$ cat src/rtl/mcu_dispatch_ctrl.sv
// ---------------------------------------------------------------------------
// mcu_dispatch_ctrl
//
// Dispatch and stall controller for N_UNITS multi-cycle execution units
// (e.g. fast FPU, slow FPU). Each unit has its own IDLE/BUSY/DONE FSM:
//   IDLE -> BUSY : the instruction in EX targets this unit, it is the
//                  lowest-index target this cycle, the unit's (stale) valid
//                  is low and the cache is not stalling. A one-cycle start
//                  strobe is sent to the unit in that same cycle.
//   BUSY -> DONE : the unit's result valid is sampled high, or the per-unit
//                  timeout counter reaches all-ones first (sticky tmo_err).
//   DONE -> IDLE : EX advances (no hold_ext, no cache_stall).
// The pipeline (F/D/E) is stalled in the issue cycle and in every BUSY cycle;
// a bubble is pushed into MEM for exactly the same cycles.
//
// Handshake: unit_en_pulse[i] is a single-cycle start command with no ready;
// unit_valid[i] is a level that is only honoured while unit i is BUSY. A
// level still high in IDLE or DONE is a stale result and is ignored.
//
// Ports
//   clk            clock
//   rst            synchronous active-high reset
//   dispatch_e     [N_UNITS]  instruction in EX targets unit i
//   unit_valid     [N_UNITS]  unit i result valid (level)
//   cache_stall    memory-stage cache stall (blocks issue only)
//   hold_ext       other EX-register hold sources (lw/in/out stall)
//   unit_en_pulse  [N_UNITS]  one-cycle start strobe to unit i
//   busy           [N_UNITS]  unit i is in BUSY
//   mcu_stall      stall F/D/E
//   flush_m        bubble into MEM (same as mcu_stall)
//   tmo_err        [N_UNITS]  sticky timeout flag, cleared only by rst
//   dbg_state      [2*N_UNITS] FSM state of unit i in bits [2*i+1:2*i]
// ---------------------------------------------------------------------------
module mcu_dispatch_ctrl #(
  parameter int N_UNITS = 2,
  parameter int TMO_W   = 8
) (
  input  logic                   clk,
  input  logic                   rst,
  input  logic [N_UNITS-1:0]     dispatch_e,
  input  logic [N_UNITS-1:0]     unit_valid,
  input  logic                   cache_stall,
  input  logic                   hold_ext,
  output logic [N_UNITS-1:0]     unit_en_pulse,
  output logic [N_UNITS-1:0]     busy,
  output logic                   mcu_stall,
  output logic                   flush_m,
  output logic [N_UNITS-1:0]     tmo_err,
  output logic [2*N_UNITS-1:0]   dbg_state
);

  localparam logic [1:0] S_IDLE = 2'd0;
  localparam logic [1:0] S_BUSY = 2'd1;
  localparam logic [1:0] S_DONE = 2'd2;

  localparam logic [TMO_W-1:0] CNT_MAX = '1;

  logic [N_UNITS-1:0] sel;
  logic [N_UNITS-1:0] issue;
  logic [N_UNITS-1:0] busy_st;

  // Only the lowest-index requested unit may issue; higher requests are
  // simply not served this cycle.
  always_comb begin
    logic found;
    sel   = '0;
    found = 1'b0;
    for (int i = 0; i < N_UNITS; i++) begin
      if (dispatch_e[i] && !found) begin
        sel[i] = 1'b1;
        found  = 1'b1;
      end
    end
  end

  for (genvar i = 0; i < N_UNITS; i++) begin : g_unit
    logic [1:0]       state_q;
    logic [TMO_W-1:0] cnt_q;
    logic [TMO_W-1:0] cnt_inc;
    logic             tmo_q;

    assign cnt_inc = cnt_q + 1'b1;

    // Issue is qualified with rst so no strobe leaves while reset is held.
    assign issue[i] = (state_q == S_IDLE) & sel[i] & ~unit_valid[i] &
                      ~cache_stall & ~rst;

    assign busy_st[i] = (state_q == S_BUSY) & ~rst;

    always_ff @(posedge clk) begin
      if (rst) begin
        state_q <= S_IDLE;
        cnt_q   <= '0;
        tmo_q   <= 1'b0;
      end else begin
        case (state_q)
          S_IDLE: begin
            if (issue[i]) begin
              state_q <= S_BUSY;
              cnt_q   <= '0;
            end
          end
          S_BUSY: begin
            if (cnt_q != CNT_MAX) cnt_q <= cnt_inc;
            // A valid in the same cycle as the timeout hit takes priority.
            if (unit_valid[i]) begin
              state_q <= S_DONE;
            end else if (cnt_inc == CNT_MAX) begin
              state_q <= S_DONE;
              tmo_q   <= 1'b1;
            end
          end
          S_DONE: begin
            if (!hold_ext && !cache_stall) state_q <= S_IDLE;
          end
          default: state_q <= S_IDLE;
        endcase
      end
    end

    assign tmo_err[i]           = tmo_q;
    assign dbg_state[2*i +: 2]  = state_q;
  end

  assign unit_en_pulse = issue;
  assign busy          = busy_st;
  assign mcu_stall     = (|issue) | (|busy_st);
  assign flush_m       = mcu_stall;

endmodule
$ cat config.mk
export PLATFORM = asap7
export DESIGN_NAME = mcu_dispatch_ctrl
export DESIGN_NICKNAME = d
export VERILOG_FILES = /design/src/rtl/mcu_dispatch_ctrl.sv
export SDC_FILE = /design/constraint.sdc
export NUM_CORES = 1
export LEC_CHECK = 0
export BUFFER_PORTS_ARGS = -buffer_cell BUFx2_ASAP7_75t_R
export CORE_MARGIN = 1
export CORE_UTILIZATION = 27
export CORNER = TC
export CTS_BUF_LIST = BUFx4_ASAP7_75t_R BUFx8_ASAP7_75t_R
export DETAILED_ROUTE_END_ITERATION = 12
export SYNTH_ARGS = -nofsm -noshare
export SYNTH_HDL_FRONTEND = slang
export SYNTH_SLANG_ARGS = --single-unit
export TNS_END_PERCENT = 5
$ cat constraint.sdc
# times in ps, capacitances in fF
create_clock -name clk -period 245 [get_ports clk]
set_input_delay 49 -clock clk [delete_from_list [all_inputs] [get_ports clk]]
set_output_delay 49 -clock clk [all_outputs]
set_load 0.5 [all_outputs]
$ cat asap7_excerpts/config.mk
# Excerpt of asap7/config.mk
# A value set with ?= is a default, which the design's own settings replace.
export DONT_USE_CELLS          = *x1p*_ASAP7* *xp*_ASAP7*
export DONT_USE_CELLS          += SDF* ICG*
export PLACE_DENSITY ?= 0.60
export MIN_ROUTING_LAYER       ?= M2
export MIN_CLK_ROUTING_LAYER   ?= M4
export MAX_ROUTING_LAYER       ?= M7
$ cat asap7_excerpts/tech.lef
# Excerpt of asap7/lef/asap7_tech_1x_201209.lef
LAYER M2
  TYPE ROUTING ;
  DIRECTION HORIZONTAL ;
  WIDTH 0.018 ;
  PITCH 0.045 0.036 ;
END M2
LAYER M3
  TYPE ROUTING ;
  DIRECTION VERTICAL ;
  PITCH 0.036 ;
  WIDTH 0.018 ;
END M3
LAYER M4
  TYPE ROUTING ;
  DIRECTION HORIZONTAL ;
  PITCH 0.048 ;
  WIDTH 0.024 ;
END M4
LAYER M5
  TYPE ROUTING ;
  DIRECTION VERTICAL ;
  PITCH 0.048 ;
  WIDTH 0.024 ;
END M5
LAYER M6
  TYPE ROUTING ;
  DIRECTION HORIZONTAL ;
  PITCH 0.064 ;
  WIDTH 0.032 ;
END M6
LAYER M7
  TYPE ROUTING ;
  DIRECTION VERTICAL ;
  PITCH 0.064 ;
  WIDTH 0.032 ;
  TYPE ROUTING ;
  DIRECTION VERTICAL ;
END M7
# Excerpt of asap7/lef/asap7sc7p5t_28_R_1x_220121a.lef
SITE asap7sc7p5t
  CLASS CORE ;
  SIZE 0.054 BY 0.270 ;
END asap7sc7p5t
$ cat asap7_excerpts/setRC.tcl
# Excerpt of asap7/setRC.tcl
# kohm/um and fF/um, for estimates until the routed wires are extracted.
set_layer_rc -layer M2 -resistance 4.62311E-02 -capacitance 1.84542E-01
set_layer_rc -layer M3 -resistance 3.63251E-02 -capacitance 1.53955E-01
set_layer_rc -layer M4 -resistance 2.03083E-02 -capacitance 1.89434E-01
set_layer_rc -layer M5 -resistance 1.93005E-02 -capacitance 1.71593E-01
set_layer_rc -layer M6 -resistance 1.18619E-02 -capacitance 1.76146E-01
set_layer_rc -layer M7 -resistance 1.25311E-02 -capacitance 1.47030E-01
set_wire_rc -signal -resistance 3.23151E-02 -capacitance 1.73323E-01
set_wire_rc -clock -resistance 5.13971E-02 -capacitance 1.44549E-01
$ cat asap7_excerpts/cells.lib
/* Excerpt of the cell library that the flow read, with its values unchanged. Cells: for some kinds
   of gate, the type with the most instances after synthesis (run 1). Some cells of the worst setup
   path after synthesis (run 1) are included. Some of that path's arcs have their delay table, in
   full. Units and nominal conditions, the same in each file, are given once. Other cells,
   attributes and tables are omitted. */
/* asap7/lib/NLDM/asap7sc7p5t_INVBUF_RVT_TT_nldm_220122.lib.gz */
library (asap7sc7p5t_INVBUF_RVT_TT_nldm_211120) {
  delay_model : table_lookup;
  capacitive_load_unit (1,ff);
  leakage_power_unit : "1pW";
  time_unit : "1ps";
  voltage_unit : "1V";
  input_threshold_pct_fall : 50;
  input_threshold_pct_rise : 50;
  nom_temperature : 25;
  nom_voltage : 0.7;
  output_threshold_pct_fall : 50;
  output_threshold_pct_rise : 50;
  slew_lower_threshold_pct_fall : 10;
  slew_lower_threshold_pct_rise : 10;
  slew_upper_threshold_pct_fall : 90;
  slew_upper_threshold_pct_rise : 90;
  operating_conditions (PVT_0P7V_25C) {
    process : 1;
    temperature : 25;
    voltage : 0.7;
  }
  lu_table_template (delay_template_7x7_x1) {
    variable_1 : input_net_transition;
    variable_2 : total_output_net_capacitance;
  }
  cell (BUFx6f_ASAP7_75t_R) {
    area : 0.1458;
    pin (Y) {
      direction : output;
      function : "A";
      timing () {
        related_pin : "A";
        timing_sense : positive_unate;
        timing_type : combinational;
        cell_fall (delay_template_7x7_x1) {
          index_1 ("5, 10, 20, 40, 80, 160, 320");
          index_2 ("2.88, 5.76, 11.52, 23.04, 46.08, 92.16, 184.32");
          values ( \
            "15.8558, 18.1043, 21.8641, 28.5753, 41.4033, 66.7055, 117.228", \
            "17.6858, 19.9362, 23.7036, 30.4251, 43.2495, 68.5685, 119.083", \
            "21.2604, 23.4789, 27.2467, 33.9522, 46.7578, 72.028, 122.543", \
            "27.2737, 29.6023, 33.501, 40.2615, 53.0502, 78.4474, 128.971", \
            "35.5785, 38.1133, 42.1747, 49.1103, 61.9839, 87.2891, 137.748", \
            "46.8189, 49.6562, 54.0969, 61.3466, 74.2953, 99.6163, 150.213", \
            "62.2754, 65.5446, 70.569, 78.3292, 91.6669, 116.761, 167" \
          );
        }
      }
    }
    pin (A) {
      direction : input;
      capacitance : 1.20287;
      rise_capacitance : 1.20169;
      fall_capacitance : 1.20287;
    }
  }
  cell (INVx1_ASAP7_75t_R) {
    area : 0.04374;
    leakage_power () {
      value : 51.1588;
    }
    pin (Y) {
      direction : output;
      function : "!A";
    }
    pin (A) {
      direction : input;
      capacitance : 0.619928;
      rise_capacitance : 0.619928;
      fall_capacitance : 0.619647;
    }
  }
}
/* asap7/lib/NLDM/asap7sc7p5t_OA_RVT_TT_nldm_211120.lib.gz */
library (asap7sc7p5t_OA_RVT_TT_nldm_211120) {
  cell (OAI21x1_ASAP7_75t_R) {
    area : 0.11664;
    leakage_power () {
      value : 140.085;
    }
    pin (Y) {
      direction : output;
      function : "(!A1 * !A2) + (!B)";
    }
    pin (A1) {
      direction : input;
      capacitance : 1.1124;
      rise_capacitance : 1.1124;
      fall_capacitance : 1.09705;
    }
    pin (A2) {
      direction : input;
      capacitance : 0.952497;
      rise_capacitance : 0.952497;
      fall_capacitance : 0.952422;
    }
    pin (B) {
      direction : input;
      capacitance : 1.25069;
      rise_capacitance : 1.24855;
      fall_capacitance : 1.25069;
    }
  }
}
/* asap7/lib/NLDM/asap7sc7p5t_SEQ_RVT_TT_nldm_220123.lib */
library (asap7sc7p5t_SEQ_RVT_TT_nldm_220123) {
  cell (DFFHQNx1_ASAP7_75t_R) {
    area : 0.2916;
    leakage_power () {
      value : 229.737;
    }
    pin (QN) {
      direction : output;
      function : "IQN";
    }
    pin (CLK) {
      direction : input;
      capacitance : 0.474736;
      rise_capacitance : 0.474467;
      fall_capacitance : 0.474736;
    }
    pin (D) {
      direction : input;
      capacitance : 0.558822;
      rise_capacitance : 0.558822;
      fall_capacitance : 0.555706;
    }
    ff (IQN,IQNN) {
      clocked_on : "CLK";
      next_state : "!D";
    }
  }
}
/* asap7/lib/NLDM/asap7sc7p5t_SIMPLE_RVT_TT_nldm_211120.lib.gz */
library (asap7sc7p5t_SIMPLE_RVT_TT_nldm_211120) {
  lu_table_template (delay_template_7x7_x1) {
    variable_1 : input_net_transition;
    variable_2 : total_output_net_capacitance;
  }
  cell (NAND3x2_ASAP7_75t_R) {
    area : 0.2916;
    pin (Y) {
      direction : output;
      function : "(!A) + (!B) + (!C)";
      timing () {
        related_pin : "B";
        timing_sense : negative_unate;
        timing_type : combinational;
        cell_rise (delay_template_7x7_x1) {
          index_1 ("5, 10, 20, 40, 80, 160, 320");
          index_2 ("1.44, 2.88, 5.76, 11.52, 23.04, 46.08, 92.16");
          values ( \
            "12.5566, 15.6118, 21.5359, 33.1688, 56.2466, 102.274, 194.247", \
            "14.2226, 17.2823, 23.2594, 34.9479, 57.9799, 104.003, 195.996", \
            "17.7702, 20.8976, 26.8154, 38.4774, 61.6238, 107.719, 199.506", \
            "23.8288, 27.7696, 34.2778, 45.954, 69.0456, 115.086, 206.636", \
            "32.7911, 37.8482, 46.7584, 60.8962, 84.2731, 129.578, 221.84", \
            "45.7105, 52.463, 64.6676, 83.5787, 113.244, 160.205, 251.754", \
            "65.3356, 74.6282, 90.7735, 115.779, 157.229, 218.026, 312.83" \
          );
        }
      }
    }
    pin (A) {
      direction : input;
      capacitance : 2.64384;
      rise_capacitance : 2.63564;
      fall_capacitance : 2.64384;
    }
    pin (B) {
      direction : input;
      capacitance : 2.58437;
      rise_capacitance : 2.58437;
      fall_capacitance : 2.48256;
    }
    pin (C) {
      direction : input;
      capacitance : 2.38467;
      rise_capacitance : 2.38467;
      fall_capacitance : 2.26772;
    }
  }
  cell (OR3x1_ASAP7_75t_R) {
    area : 0.08748;
    leakage_power () {
      value : 98.7865;
    }
    pin (Y) {
      direction : output;
      function : "(A) + (B) + (C)";
    }
    pin (A) {
      direction : input;
      capacitance : 0.591509;
      rise_capacitance : 0.591509;
      fall_capacitance : 0.589412;
    }
    pin (B) {
      direction : input;
      capacitance : 0.553062;
      rise_capacitance : 0.541743;
      fall_capacitance : 0.553062;
    }
    pin (C) {
      direction : input;
      capacitance : 0.553348;
      rise_capacitance : 0.540973;
      fall_capacitance : 0.553348;
    }
  }
}
; Yosys cells after proc, flatten, opt, wreduce, memory -nomap -nowiden
; Cells that the tools add are included.
[totals]
output_inout_bits = 12
regBits = 22
input_bits = 8
[op_classes]
eq_ne = 16
n_reduce_logical = 17
bitwise_logic = 15
n_addsub = 2
mux = 17
[ops]
columns = operator, n
row1 = $mux W8, 4
row2 = $pmux W8 S2, 2
row3 = $reduce_and A3 Y1, 6
row4 = $add A8 B1 Y8 const B, 2
row5 = $eq A8 B8 Y1 const B, 2
row6 = $ne A8 B8 Y1 const B, 2
row7 = $mux W2, 7
row8 = $pmux W2 S3, 2
row9 = $and A1 B1 Y1, 10
row10 = $ne A2 B2 Y1 const B, 4
row11 = $ne A3 B2 Y1 const B, 2
row12 = $eq A2 B1 Y1 const B, 2
row13 = $eq A2 B2 Y1 const B, 2
row14 = $logic_not A2 Y1, 2
row15 = $ne A2 B1 Y1 const B, 2
row16 = $not A1 Y1, 4
row17 = $reduce_bool A2 Y1, 2
row18 = $reduce_or A2 Y1, 2
row19 = $logic_not A1 Y1, 3
row20 = $logic_and A1 B1 Y1, 2
row21 = $mux W1, 2
row22 = $or A1 B1 Y1, 1

; Depth between registers and ports, before layout
; Gate-level depths: netlist (run 1).
[logic_depth]
ltp_word = 10
mapped_depth = 6
mapped_depth_nobuf = 5

; Least setup slack after synthesis (run 1)
; OpenSTA, ideal clock, no wires.
[synth_path]
kind = register -> register
startpoint = reg g_unit[1].cnt_q[1]
endpoint = reg g_unit[1].cnt_q[3]
t_required_ps = 223.7
setup_slack_ps = -11.7
stages_incl_launch_ff = 7
setup_ps = 21.3
arrival_ps = 235.4
path_cell_list = DFFHQNx1 BUFx6f OR4x1 OA211x2 BUFx6f OR4x2 NAND3x2
[synth_via]
elab_chain_len = 3
word_cells_on_any_way = 6
cone_classes = add/sub (1) / eq/ne (2) / mux (2) / reduce/logical (1)
[synth_rtl]
columns = element, line_no
row1 = from (decl), 78  ; logic [TMO_W-1:0] cnt_q;
row2 = from (signal assigned), 104  ; if (cnt_q != CNT_MAX) cnt_q <= cnt_inc;
row3 = $add A8 B1 Y8 or $ne A8 B8 Y1 (tied branches), "82, 104"
row4 = $mux W8 or $ne A2 B1 Y1 (tied branches), n/a
row5 = $pmux W8 S2 or $reduce_and A3 Y1 (tied branches), n/a
; Parallel ways exist; a longest one is shown, timed or not. The select of a mux whose other input is x is not followed.
; A chain may end at the register's enable or synchronous reset.

; Final worst setup path (run 1)
[layout_path]
startpoint = reg g_unit[0].state_q[1]
endpoint = out flush_m
[layout_via]
elab_chain_len = 7
word_cells_on_any_way = 10
cone_classes = eq/ne (1) / bitwise (6) / reduce/logical (3)
[layout_rtl]
columns = element, line_no
row1 = from (decl), 77  ; logic [1:0] state_q;
row2 = from (signal assigned), 92  ; state_q <= S_IDLE;
row3 = from (signal assigned), 99  ; state_q <= S_BUSY;
row4 = from (signal assigned), 107  ; state_q <= S_DONE;
row5 = $logic_not A2 Y1, 85  ; assign issue[i] = (state_q == S_IDLE) & sel[i] & ~unit_valid[i] &
row6 = $and A1 B1 Y1 (3 in series), 85
row7 = $and A1 B1 Y1, 86  ; ~cache_stall & ~rst;
row8 = $reduce_or A2 Y1, 127  ; assign mcu_stall = (|issue) | (|busy_st);
row9 = $or A1 B1 Y1 (*), 127
row10 = to (decl), 47  ; output logic flush_m,
; Every way passes the cells marked *; elsewhere a longest branch is shown, timed or not.

; The excerpt's cells in the synthesized netlist (run 1)
[synth_cells_by_type]
columns = lib_cell, n, area_um2
row1 = DFFHQNx1, 22, 6.415
row2 = INVx1, 18, 0.787
row3 = OR3x1, 12, 1.050
row4 = OAI21x1, 8, 0.933
row5 = NAND3x2, 2, 0.583
row6 = BUFx6f, 2, 0.292
row7 = types not in the excerpt (22), 88, 9.492
row8 = total, 152, 19.552

; Cell delays on the worst setup path before layout (run 1)
; OpenSTA, ideal clock, no wires.
[synth_launch]
kind = register -> register
launch_clk_at_ps = 0.0
[synth_path_arcs]
columns = lib_cell, pins, edge_in_out, in_slew_ps, load_fF, arc_delay_ps
row1 = DFFHQNx1, CLK -> QN, rise -> fall, 0.0, 1.20, 47.2
row2 = BUFx6f, A -> Y, fall -> fall, 22.9, 5.76, 24.4
row3 = OR4x1, D -> Y, fall -> fall, 11.5, 1.53, 42.4
row4 = OA211x2, A2 -> Y, fall -> fall, 20.0, 1.20, 35.2
row5 = BUFx6f, A -> Y, fall -> fall, 14.8, 4.07, 20.3
row6 = OR4x2, D -> Y, fall -> fall, 9.4, 2.48, 49.8
row7 = NAND3x2, B -> Y, fall -> rise, 21.1, 0.56, 16.2
[synth_capture]
arrival_ps = 235.4
t_required_ps = 223.7
setup_slack_ps = -11.7

==> impl_metrics.json, run 1 <==
{
  "grt_start_max_net_pins": 13,
  "mapped_area_um2": 19.55,
  "postSynthRegisterBits": 22,
  "final_period_demand_of_the_worst_path_ps": 277.0,
  "first_iter_violations": 30,
  "dr_wl_m3_um": 180,
  "synthDominantCellAreaShare_pct": 32.81,
  "worst_ep_required_time_ps": 196,
  "p_sw_uw": 47.48,
  "status": "finished, violations left",
  "r2r_cells": 4,
  "sequential_fraction_of_design_power_pct": 53.5,
  "maxSlewViolCount": 0,
  "finalWeightedCongestion": 0.5446,
  "finish.utilization_pct": 36.51,
  "clock_latency_ps": 54,
  "worst_vdd_rail_ir_drop_uv": 2369,
  "cts_inserted_buffers": 3,
  "tritoncts": "done",
  "clock-skew-final_ps": 3.527,
  "ys_warn_count": 1,
  "synth.largest_area_cell": "DFFHQNx1",
  "post_cts_hold_buffer_count": 0,
  "min_from": "unit_valid[1]",
  "yosys-top-cells-count": "DFFHQNx1, INVx1, OR3x1, OR4x1",
  "layout_setup_ws_ps": -32.02,
  "final_hold_viols": 0,
  "critical_path_buf_inv_count": 2,
  "cp_cell_sequence": "BUFx3 > AND5x2 > OR4x1 > BUFx3",
  "layout.nets": 209,
  "synth_net_count": 160,
  "via_count": 1533,
  "slowest_stage": "DFFHQNx1",
  "root_buffer": "BUFx4",
  "detail-route-antenna-nets": 0,
  "critical-path-max-stage-delay_ps": 62,
  "report.final.setup_viol": 6,
  "final.hold.worst_slack_ps": 17.36,
  "finish.cell_count_without_fillers": 262,
  "async_reset_ff_share_pct": 0,
  "number_of_inserted_diodes": 0,
  "ys_types": 28,
  "layout_cell_share_with_drive_strength_beyond_1_pct": 45.50,
  "max_clock_freq_ghz": 3.610,
  "detail_route.first_pass.iterations": 3,
  "part_of_the_total_power_dissipated_in_combinational_logic_pct": 12.0,
  "synth.area.top_cells": "DFFHQNx1, OR3x1, OAI21x1, OR4x1, INVx1",
  "cp_top_family": "simple AND/OR/NAND/NOR gates",
  "internal-power_uw": 155.6,
  "cp_dominant_cell_by_count": "BUFx3",
  "io_pins": 20,
  "vias_per_cell": 5.851,
  "synthCells": 152,
  "number_of_buffers_between_clock_root_and_the_deepest_sink": 2,
  "dp_hpwl_um": 316.7,
  "cts.htree.levels": 1,
  "power-per-cell-area_nw_per_um2": 7841,
  "criticalPathCategory": "register to output pin",
  "yosysMostFrequentCell": "DFFHQNx1",
  "die_width_um": 10.51,
  "power_frac_clock_pct": 34.5,
  "floorplan.rows": 31,
  "average_wire_per_cell_in_the_routed_design_um": 1.500,
  "wl_m4_um": 28,
  "period_share_pct": 113.1,
  "syn2layout_area_growth_pct": 32.51,
  "r2r_end": "g_unit[0].tmo_q$_SDFFE_PP0P_",
  "tritoncts_num_sinks": 22,
  "ys_seq_area_share_pct": 32.81,
  "min-delay-path-class": "primary input to register",
  "worstMarginPinSlew_ps": 50.49,
  "worst_hold_path.endpoint": "g_unit[1].tmo_q$_SDFFE_PP0P_",
  "dominantRegCellSynth": "DFFHQNx1",
  "leakagePower_uw": 0.02763,
  "numPlacedInstances": 251,
  "grt_setup_unrepaired": "yes",
  "clk_transition_reported_paths_ps": 26,
  "drt-m2-wl_um": 172,
  "syn-mean-instance-area_um2": 0.1286,
  "violations": "negative setup slack",
  "grt_pass1_vias": 1424,
  "drt_wl_total_um": 393,
  "cap_violations": 0,
  "die_h_um": 10.51,
  "port_buffers": 19,
  "critical_path_arrival_ps": 228,
  "initial_core_util_pct": 27.55,
  "die_area_um2": 110.4,
  "drcViolationCount": 0,
  "worst_hold_path_stage_count": 3,
  "design.core.area_um2": 70.96,
  "timing.slew.headroom_pct": 84.22,
  "regToRegStartpoint": "g_unit[0].cnt_q[3]$_SDFFE_PP0P_",
  "worstSetupEndpointType": "output pin",
  "power_switching_share_pct": 23.37,
  "globalRoute.totalOverflow": 0,
  "reg2reg_slack_ps": 9,
  "first_pass_grt_wire_length_um": 645,
  "aggregate_global_route_resource_usage_pct": 4.512,
  "cp_max_fo": 2,
  "critical_path.startpoint_type": "register"
}
==> placed cells by master, fill, tap and decap left out, types with 2 or more instances in the layout <==
master	n
AND2x2	5
AND3x1	3
AND5x2	2
AO21x1	6
AOI211x1	3
AOI21x1	2
AOI22x1	2
BUFx2	14
BUFx3	31
BUFx4	3
BUFx6f	7
DFFHQNx1	22
INVx1	16
INVx2	3
NAND2x1	8
NAND3x2	2
NOR2x1	7
NOR3x1	3
OA211x2	6
OA21x2	3
OAI21x1	8
OR2x2	7
OR3x1	12
OR4x1	9
OR4x2	4
OR5x1	6
==> cells by family after synthesis <==
| group | Yosys count | share of synthesized area (%) |
|---|---|---|
| flip-flops | 22 | 32.81 |
| AO/OA/AOI/OAI | 32 | 19.31 |
| buffers and inverters | 28 | 8.352 |
| XOR/XNOR | 1 | 0.8203 |
| AND/OR/NAND/NOR | 69 | 38.70 |
==> flip-flops by register name (all words and copies together), names as in the netlist <==
signal / flops
g_unit.cnt_q: 16
g_unit.state_q: 4
g_unit.tmo_q: 2
==> worst min-delay path: cells and delay by family <==
family          cells  cell delay [ps]
buf+inv             1               14
compound gates      1                7
simple gates        1               15
==> worst max-delay path by stage <==
stage	startpoint	end	slack [ps]	depth (start not counted)
2_1_floorplan	g_unit[1].cnt_q[2]$_SDFFE_PP0P_	g_unit[1].cnt_q[3]$_SDFFE_PP0P_	-5	5
3_3_place_gp	rst	mcu_stall	5	5
3_5_place_dp	rst	mcu_stall	3	5
4_1_cts	g_unit[0].state_q[1]$_SDFFE_PP0P_	mcu_stall	-33	4
5_1_grt	g_unit[1].state_q[1]$_SDFFE_PP0P_	mcu_stall	-41	5
6_report	g_unit[0].state_q[1]$_SDFFE_PP0P_	flush_m	-32	4
==> repair_timing <==
action                                 4_1_cts  5_1_grt
setup endpoints to repair                    6        7
gates cloned                                 0        0
setup buffers                                4        3
endpoints found under the hold margin        0        0
pin swaps                                    4        0
gates resized for setup                     12        3
==> per-stage QoR <==
step / instance area (um^2) / power [uW] / setup TNS (ps) / setup WS [ps]
finish: 25.91 / 203.2 / -142.7 / -32.02
global route: 25.91 / 208.4 / -183.8 / -40.67
CTS: 25.57 / 204.2 / -145.2 / -33.40
detailed placement: 24.42 / 135.8 / 0 / 2.687
global placement: 24.42 / 135.8 / 0 / 5.131
floorplan: 19.57 / 127.5 / -12.48 / -5.211
==> routing by layer <==
layer	part of all wire [%]	up-vias	GRT usage, %
M1	-	638	-
M4	7.1	12	1.102
M7	0	-	0
M2	44	813	10.88
M3	46	70	8.366
M5	2.8	0	1.644
M6	0	0	0
==> area by class of cell <==
cell class                      count  area (um^2)
Inverter                           20       0.9477
Sequential cell                    22        6.415
Timing Repair Buffer               52        4.753
Clock buffer                        4       0.4811
Tap cell                           62        1.808
Multi-Input combinational cell    102        11.50
Fill cell                         365        45.05
==> power groups by stage <==
stage	sequential, uW	combinational [uW]	clock [uW]
final	109	24.3	70.1
after detailed placement	114	22.1	0
after floorplan	114	13.0	0
after global routing	109	25.7	73.9
after global placement	114	22.1	0
after CTS	109	23.8	71.6
(Power assumes the default switching activity.)
==> run 2: changes to the inputs <==
--- a/config.mk
+++ b/config.mk
@@ -11,6 +11,8 @@
 export CORNER = TC
 export CTS_BUF_LIST = BUFx4_ASAP7_75t_R BUFx8_ASAP7_75t_R
 export DETAILED_ROUTE_END_ITERATION = 12
+export SKIP_CTS_REPAIR_TIMING = 1
+export SKIP_LAST_GASP = 1
 export SYNTH_ARGS = -nofsm -noshare
 export SYNTH_HDL_FRONTEND = slang
 export SYNTH_SLANG_ARGS = --single-unit
==> impl_metrics.json, run 2 (synthesis results as in run 1) <==
{
  "criticalPathCategory": "register to output pin",
  "clk_transition_reported_paths_ps": 24,
  "syn2layout_area_growth_pct": 28.86,
  "mostFrequentLayoutCell": "BUFx3",
  "worstMarginPinSlew_ps": 50.48,
  "crit_path_end": "flush_m",
  "r2r_cells": 4,
  "worstSetupEndpointType": "output pin",
  "die_area_um2": 110.4,
  "cts.htree.levels": 1,
  "first_pass_grt_wire_length_um": 637,
  "leakagePower_uw": 0.02561,
  "min_from": "unit_valid[1]",
  "drt_wl_total_um": 387,
  "root_buffer": "BUFx4",
  "cap_violations": 0,
  "critical_path.startpoint_type": "register",
  "top_register": "g_unit.cnt_q",
  "clock-skew-final_ps": 3.548,
  "largest_register_ff_count": 16,
  "worst_ep_required_time_ps": 196,
  "finish.utilization_pct": 35.50,
  "timing.slew.headroom_pct": 84.23,
  "port_buffers": 19,
  "tritoncts_num_sinks": 22,
  "io_pins": 20,
  "grt_setup_unrepaired": "yes",
  "r2r_end": "g_unit[0].tmo_q$_SDFFE_PP0P_",
  "dr.max_layer_used": "M5",
  "dp_hpwl_um": 316.7,
  "vias_per_cell": 5.767,
  "layout.nets": 205,
  "max_clock_freq_ghz": 3.547,
  "die_h_um": 10.51,
  "floorplan.rows": 31,
  "design.core.area_um2": 70.96,
  "drt-m2-wl_um": 174,
  "aggregate_global_route_resource_usage_pct": 4.467,
  "numPlacedInstances": 251,
  "power-per-cell-area_nw_per_um2": 8012,
  "cp_max_fo": 5,
  "die_width_um": 10.51,
  "regToRegStartpoint": "g_unit[0].cnt_q[3]$_SDFFE_PP0P_",
  "maxSlewViolCount": 0,
  "violations": "negative setup slack",
  "cts_inserted_buffers": 3,
  "wl_m4_um": 25,
  "status": "finished, violations left",
  "average_wire_per_cell_in_the_routed_design_um": 1.500,
  "via_count": 1488,
  "worstSetupStartpoint": "g_unit[1].state_q[0]$_SDFFE_PP0P_",
  "detail_route.first_pass.iterations": 4,
  "finalWeightedCongestion": 0.5446,
  "initial_core_util_pct": 27.55,
  "final_period_demand_of_the_worst_path_ps": 281.9,
  "finish.cell_count_without_fillers": 258,
  "reg2reg_slack_ps": 10,
  "number_of_inserted_diodes": 0,
  "fill_cells": 380,
  "number_of_buffers_between_clock_root_and_the_deepest_sink": 2,
  "min-delay-path-class": "primary input to register",
  "drcViolationCount": 0,
  "detail-route-antenna-nets": 0,
  "critical_path_arrival_ps": 233,
  "globalRoute.totalOverflow": 0,
  "layout_cell_share_with_drive_strength_beyond_1_pct": 43.37,
  "mostFrequentLayoutCells": "BUFx3, DFFHQNx1, INVx1",
  "grt_pass1_vias": 1392,
  "worst_vdd_rail_ir_drop_uv": 2372,
  "report.final.setup_viol": 6,
  "first_iter_violations": 38,
  "tritoncts": "done",
  "clock_latency_ps": 54,
  "fin_total_pwr_uw": 201.8,
  "final_hold_viols": 0,
  "grt_start_max_net_pins": 13,
  "period_share_pct": 115.1,
  "reg_top3": "g_unit.cnt_q (16), g_unit.state_q (4), g_unit.tmo_q (2)",
  "dr_wl_m3_um": 174,
  "layout_setup_ws_ps": -36.92
}
## run 2: cell count changes in the layout (fill, tap and decap cells not counted), sizes merged
cell	change
BUF	-4
## run 2: per-stage QoR
stage	setup TNS (ps)	setup WS, ps	instance area [um^2]	hold slack, ps
final	-183.4	-36.92	25.19	17.37
after global routing	-232.3	-46.83	25.19	17.82
after CTS	-230.8	-49.75	24.90	16.37
after detailed placement	0	2.687	24.42	52.30
after global placement	0	5.131	24.42	51.69
after floorplan	-12.48	-5.211	19.57	50.15
## run 2: metal layers
| layer | GRT usage (%) | vias to the layer above |
|---|---|---|
| M7 | 0 | - |
| M6 | 0 | 0 |
| M5 | 1.644 | 0 |
| M4 | 1.065 | 12 |
| M3 | 8.197 | 57 |
| M2 | 10.88 | 789 |
| M1 | - | 630 |
## run 2: where the power goes
group	total (uW)	internal, uW	switching (uW)
sequential	109	108	1.22
clock	70.2	35.9	34.3
combinational	22.7	10.9	11.8
total	202	155	47.3
## run 2: worst max-delay path, cell delays in order, from the launching register on
cell	delay, ps
DFFHQNx1	66
AND2x2	30
AND5x2	22
OR4x1	40
BUFx3	21
## run 2: cell type report
| type | count | area (um^2) | share of cell area, % |
|---|---|---|---|
| inverters | 20 | 0.9185 | 3.646 |
| repair buffers | 48 | 4.068 | 16.15 |
| clock buffers | 4 | 0.4811 | 1.910 |
| flip-flops and latches | 22 | 6.415 | 25.46 |
| multi-input cells | 102 | 11.50 | 45.66 |
| well taps | 62 | 1.808 | 7.176 |
## run 2: how the worst min path moves through the flow
stage / end / cells after the start / slack, ps
floorplan: g_unit[1].tmo_q$_SDFFE_PP0P_ / 1 / 50
global placement: g_unit[1].tmo_q$_SDFFE_PP0P_ / 1 / 52
detailed placement: g_unit[1].tmo_q$_SDFFE_PP0P_ / 1 / 52
CTS: g_unit[1].tmo_q$_SDFFE_PP0P_ / 3 / 16
global route: g_unit[1].tmo_q$_SDFFE_PP0P_ / 3 / 18
finish: g_unit[1].tmo_q$_SDFFE_PP0P_ / 3 / 17
==> run 3: changes to the inputs <==
==> constraint.sdc (replaced) <==
# times in ps, capacitances in fF
create_clock -name clk -period 270 [get_ports clk]
set_input_delay 54 -clock clk [delete_from_list [all_inputs] [get_ports clk]]
set_output_delay 54 -clock clk [all_outputs]
set_load 0.5 [all_outputs]
==> impl_metrics.json, run 3 (synthesis results as in run 1) <==
{
  "globalRoute.totalOverflow": 0,
  "cap_violations": 0,
  "max_clock_freq_ghz": 3.530,
  "critical_path_arrival_ps": 229,
  "top_register": "g_unit.cnt_q",
  "timing.slew.headroom_pct": 81.31,
  "average_wire_per_cell_in_the_routed_design_um": 1.537,
  "maxSlewViolCount": 0,
  "worstSetupEndpointType": "output pin",
  "largest_register_ff_count": 16,
  "detail_route.first_pass.iterations": 2,
  "fin_total_pwr_uw": 170.8,
  "die_h_um": 10.51,
  "layout.cell_area.non_filler_um2": 24.82,
  "layout_cell_share_with_drive_strength_beyond_1_pct": 44.04,
  "tritoncts": "done",
  "io_pins": 20,
  "drt_wl_total_um": 392,
  "power-per-cell-area_nw_per_um2": 6883,
  "worst_vdd_rail_ir_drop_uv": 1763,
  "wl_m4_um": 29,
  "min-delay-path-class": "primary input to register",
  "port_buffers": 19,
  "detail-route-antenna-nets": 0,
  "pre_cts_ws_ps": 15.29,
  "cp_max_fo": 3,
  "grt_pass1_vias": 1362,
  "mostFrequentLayoutCells": "BUFx3, DFFHQNx1, BUFx2",
  "report.final.setup_viol": 5,
  "violations": "negative setup slack",
  "leakagePower_uw": 0.02478,
  "tritoncts_num_sinks": 22,
  "final_period_demand_of_the_worst_path_ps": 283.3,
  "reg_top3": "g_unit.cnt_q (16), g_unit.state_q (4), g_unit.tmo_q (2)",
  "status": "finished, violations left",
  "drcViolationCount": 0,
  "critical_path.startpoint_type": "register",
  "clock_latency_ps": 53,
  "worstMarginPinSlew_ps": 59.82,
  "grt_setup_unrepaired": "yes",
  "number_of_buffers_between_clock_root_and_the_deepest_sink": 2,
  "dr_wl_m3_um": 174,
  "first_iter_violations": 27,
  "via_count": 1544,
  "final_hold_viols": 0,
  "initial_core_util_pct": 27.55,
  "die_width_um": 10.51,
  "die_area_um2": 110.4,
  "layout_setup_ws_ps": -13.32,
  "root_buffer": "BUFx4",
  "cts_inserted_buffers": 3,
  "worst_ep_required_time_ps": 216,
  "cts.htree.levels": 1,
  "aggregate_global_route_resource_usage_pct": 4.350,
  "clock-skew-final_ps": 0.9730,
  "design.core.area_um2": 70.96,
  "period_share_pct": 104.9,
  "vias_per_cell": 6.055,
  "finish.utilization_pct": 34.97,
  "criticalPathCategory": "register to output pin",
  "dpl-instance-area_um2": 23.59,
  "syn2layout_area_growth_pct": 26.92,
  "clk_transition_reported_paths_ps": 24,
  "number_of_inserted_diodes": 0,
  "floorplan.rows": 31,
  "mostFrequentLayoutCell": "BUFx3",
  "first_pass_grt_wire_length_um": 628,
  "final.hold.worst_slack_ps": 22.99,
  "grt_start_max_net_pins": 12,
  "layout.nets": 203,
  "finalWeightedCongestion": 0.5301,
  "drt-m2-wl_um": 176,
  "dp_hpwl_um": 304.2
}
==> run 3: cell types whose count changed in the layout (fill, tap and decap cells not counted), sizes merged <==
| cell | change |
|---|---|
| BUF | -3 |
==> run 3: cell type report <==
| cell class | count | area, um^2 |
|---|---|---|
| Tap cell | 62 | 1.808 |
| Inverter | 20 | 0.9331 |
| Timing Repair Buffer | 46 | 3.835 |
| Fill cell | 347 | 46.15 |
| Multi-Input combinational cell | 102 | 11.52 |
| Clock buffer | 3 | 0.3062 |
| Sequential cell | 22 | 6.415 |
==> run 3: report_power, final <==
part | leakage, uW | switching, uW | internal, uW
Combinational | 0.0196 | 10.9 | 10.5
Clock | 0.000358 | 30.2 | 20.4
Sequential | 0.00482 | 1.10 | 97.8
==> run 3: path summary, 6_finish.rpt <==
check	startpoint	to	slack, ps	cells past startpoint
max	g_unit[1].state_q[0]$_SDFFE_PP0P_	flush_m	-13	5
min	unit_valid[1]	g_unit[1].tmo_q$_SDFFE_PP0P_	23	3
max reg2reg	g_unit[1].cnt_q[2]$_SDFFE_PP0P_	g_unit[1].cnt_q[3]$_SDFFE_PP0P_	19	4
min reg2reg	g_unit[1].tmo_q$_SDFFE_PP0P_	g_unit[1].tmo_q$_SDFFE_PP0P_	53	1
==> run 3: critical path, stage by stage, from the launching register on <==
cell and delay [ps]:
DFFHQNx1 60, BUFx3 27, OR3x2 38, INVx2 12
OR4x1 20, BUFx3 19
==> run 3: per-stage QoR <==
step,instances,setup TNS [ps]
detailed placement,243,0
global route,255,-93.63
global placement,243,0
floorplan,152,0
finish,255,-47.82
CTS,246,-135.2
==> run 3: metal layers <==
metal,part of all wire [%],track usage [%],vias to the layer above
M2,45,11.00,823
M6,0,0,0
M1,-,-,625
M4,7.4,0.9919,13
M5,3.1,1.491,0
M3,44,7.746,83
M7,0,0,-
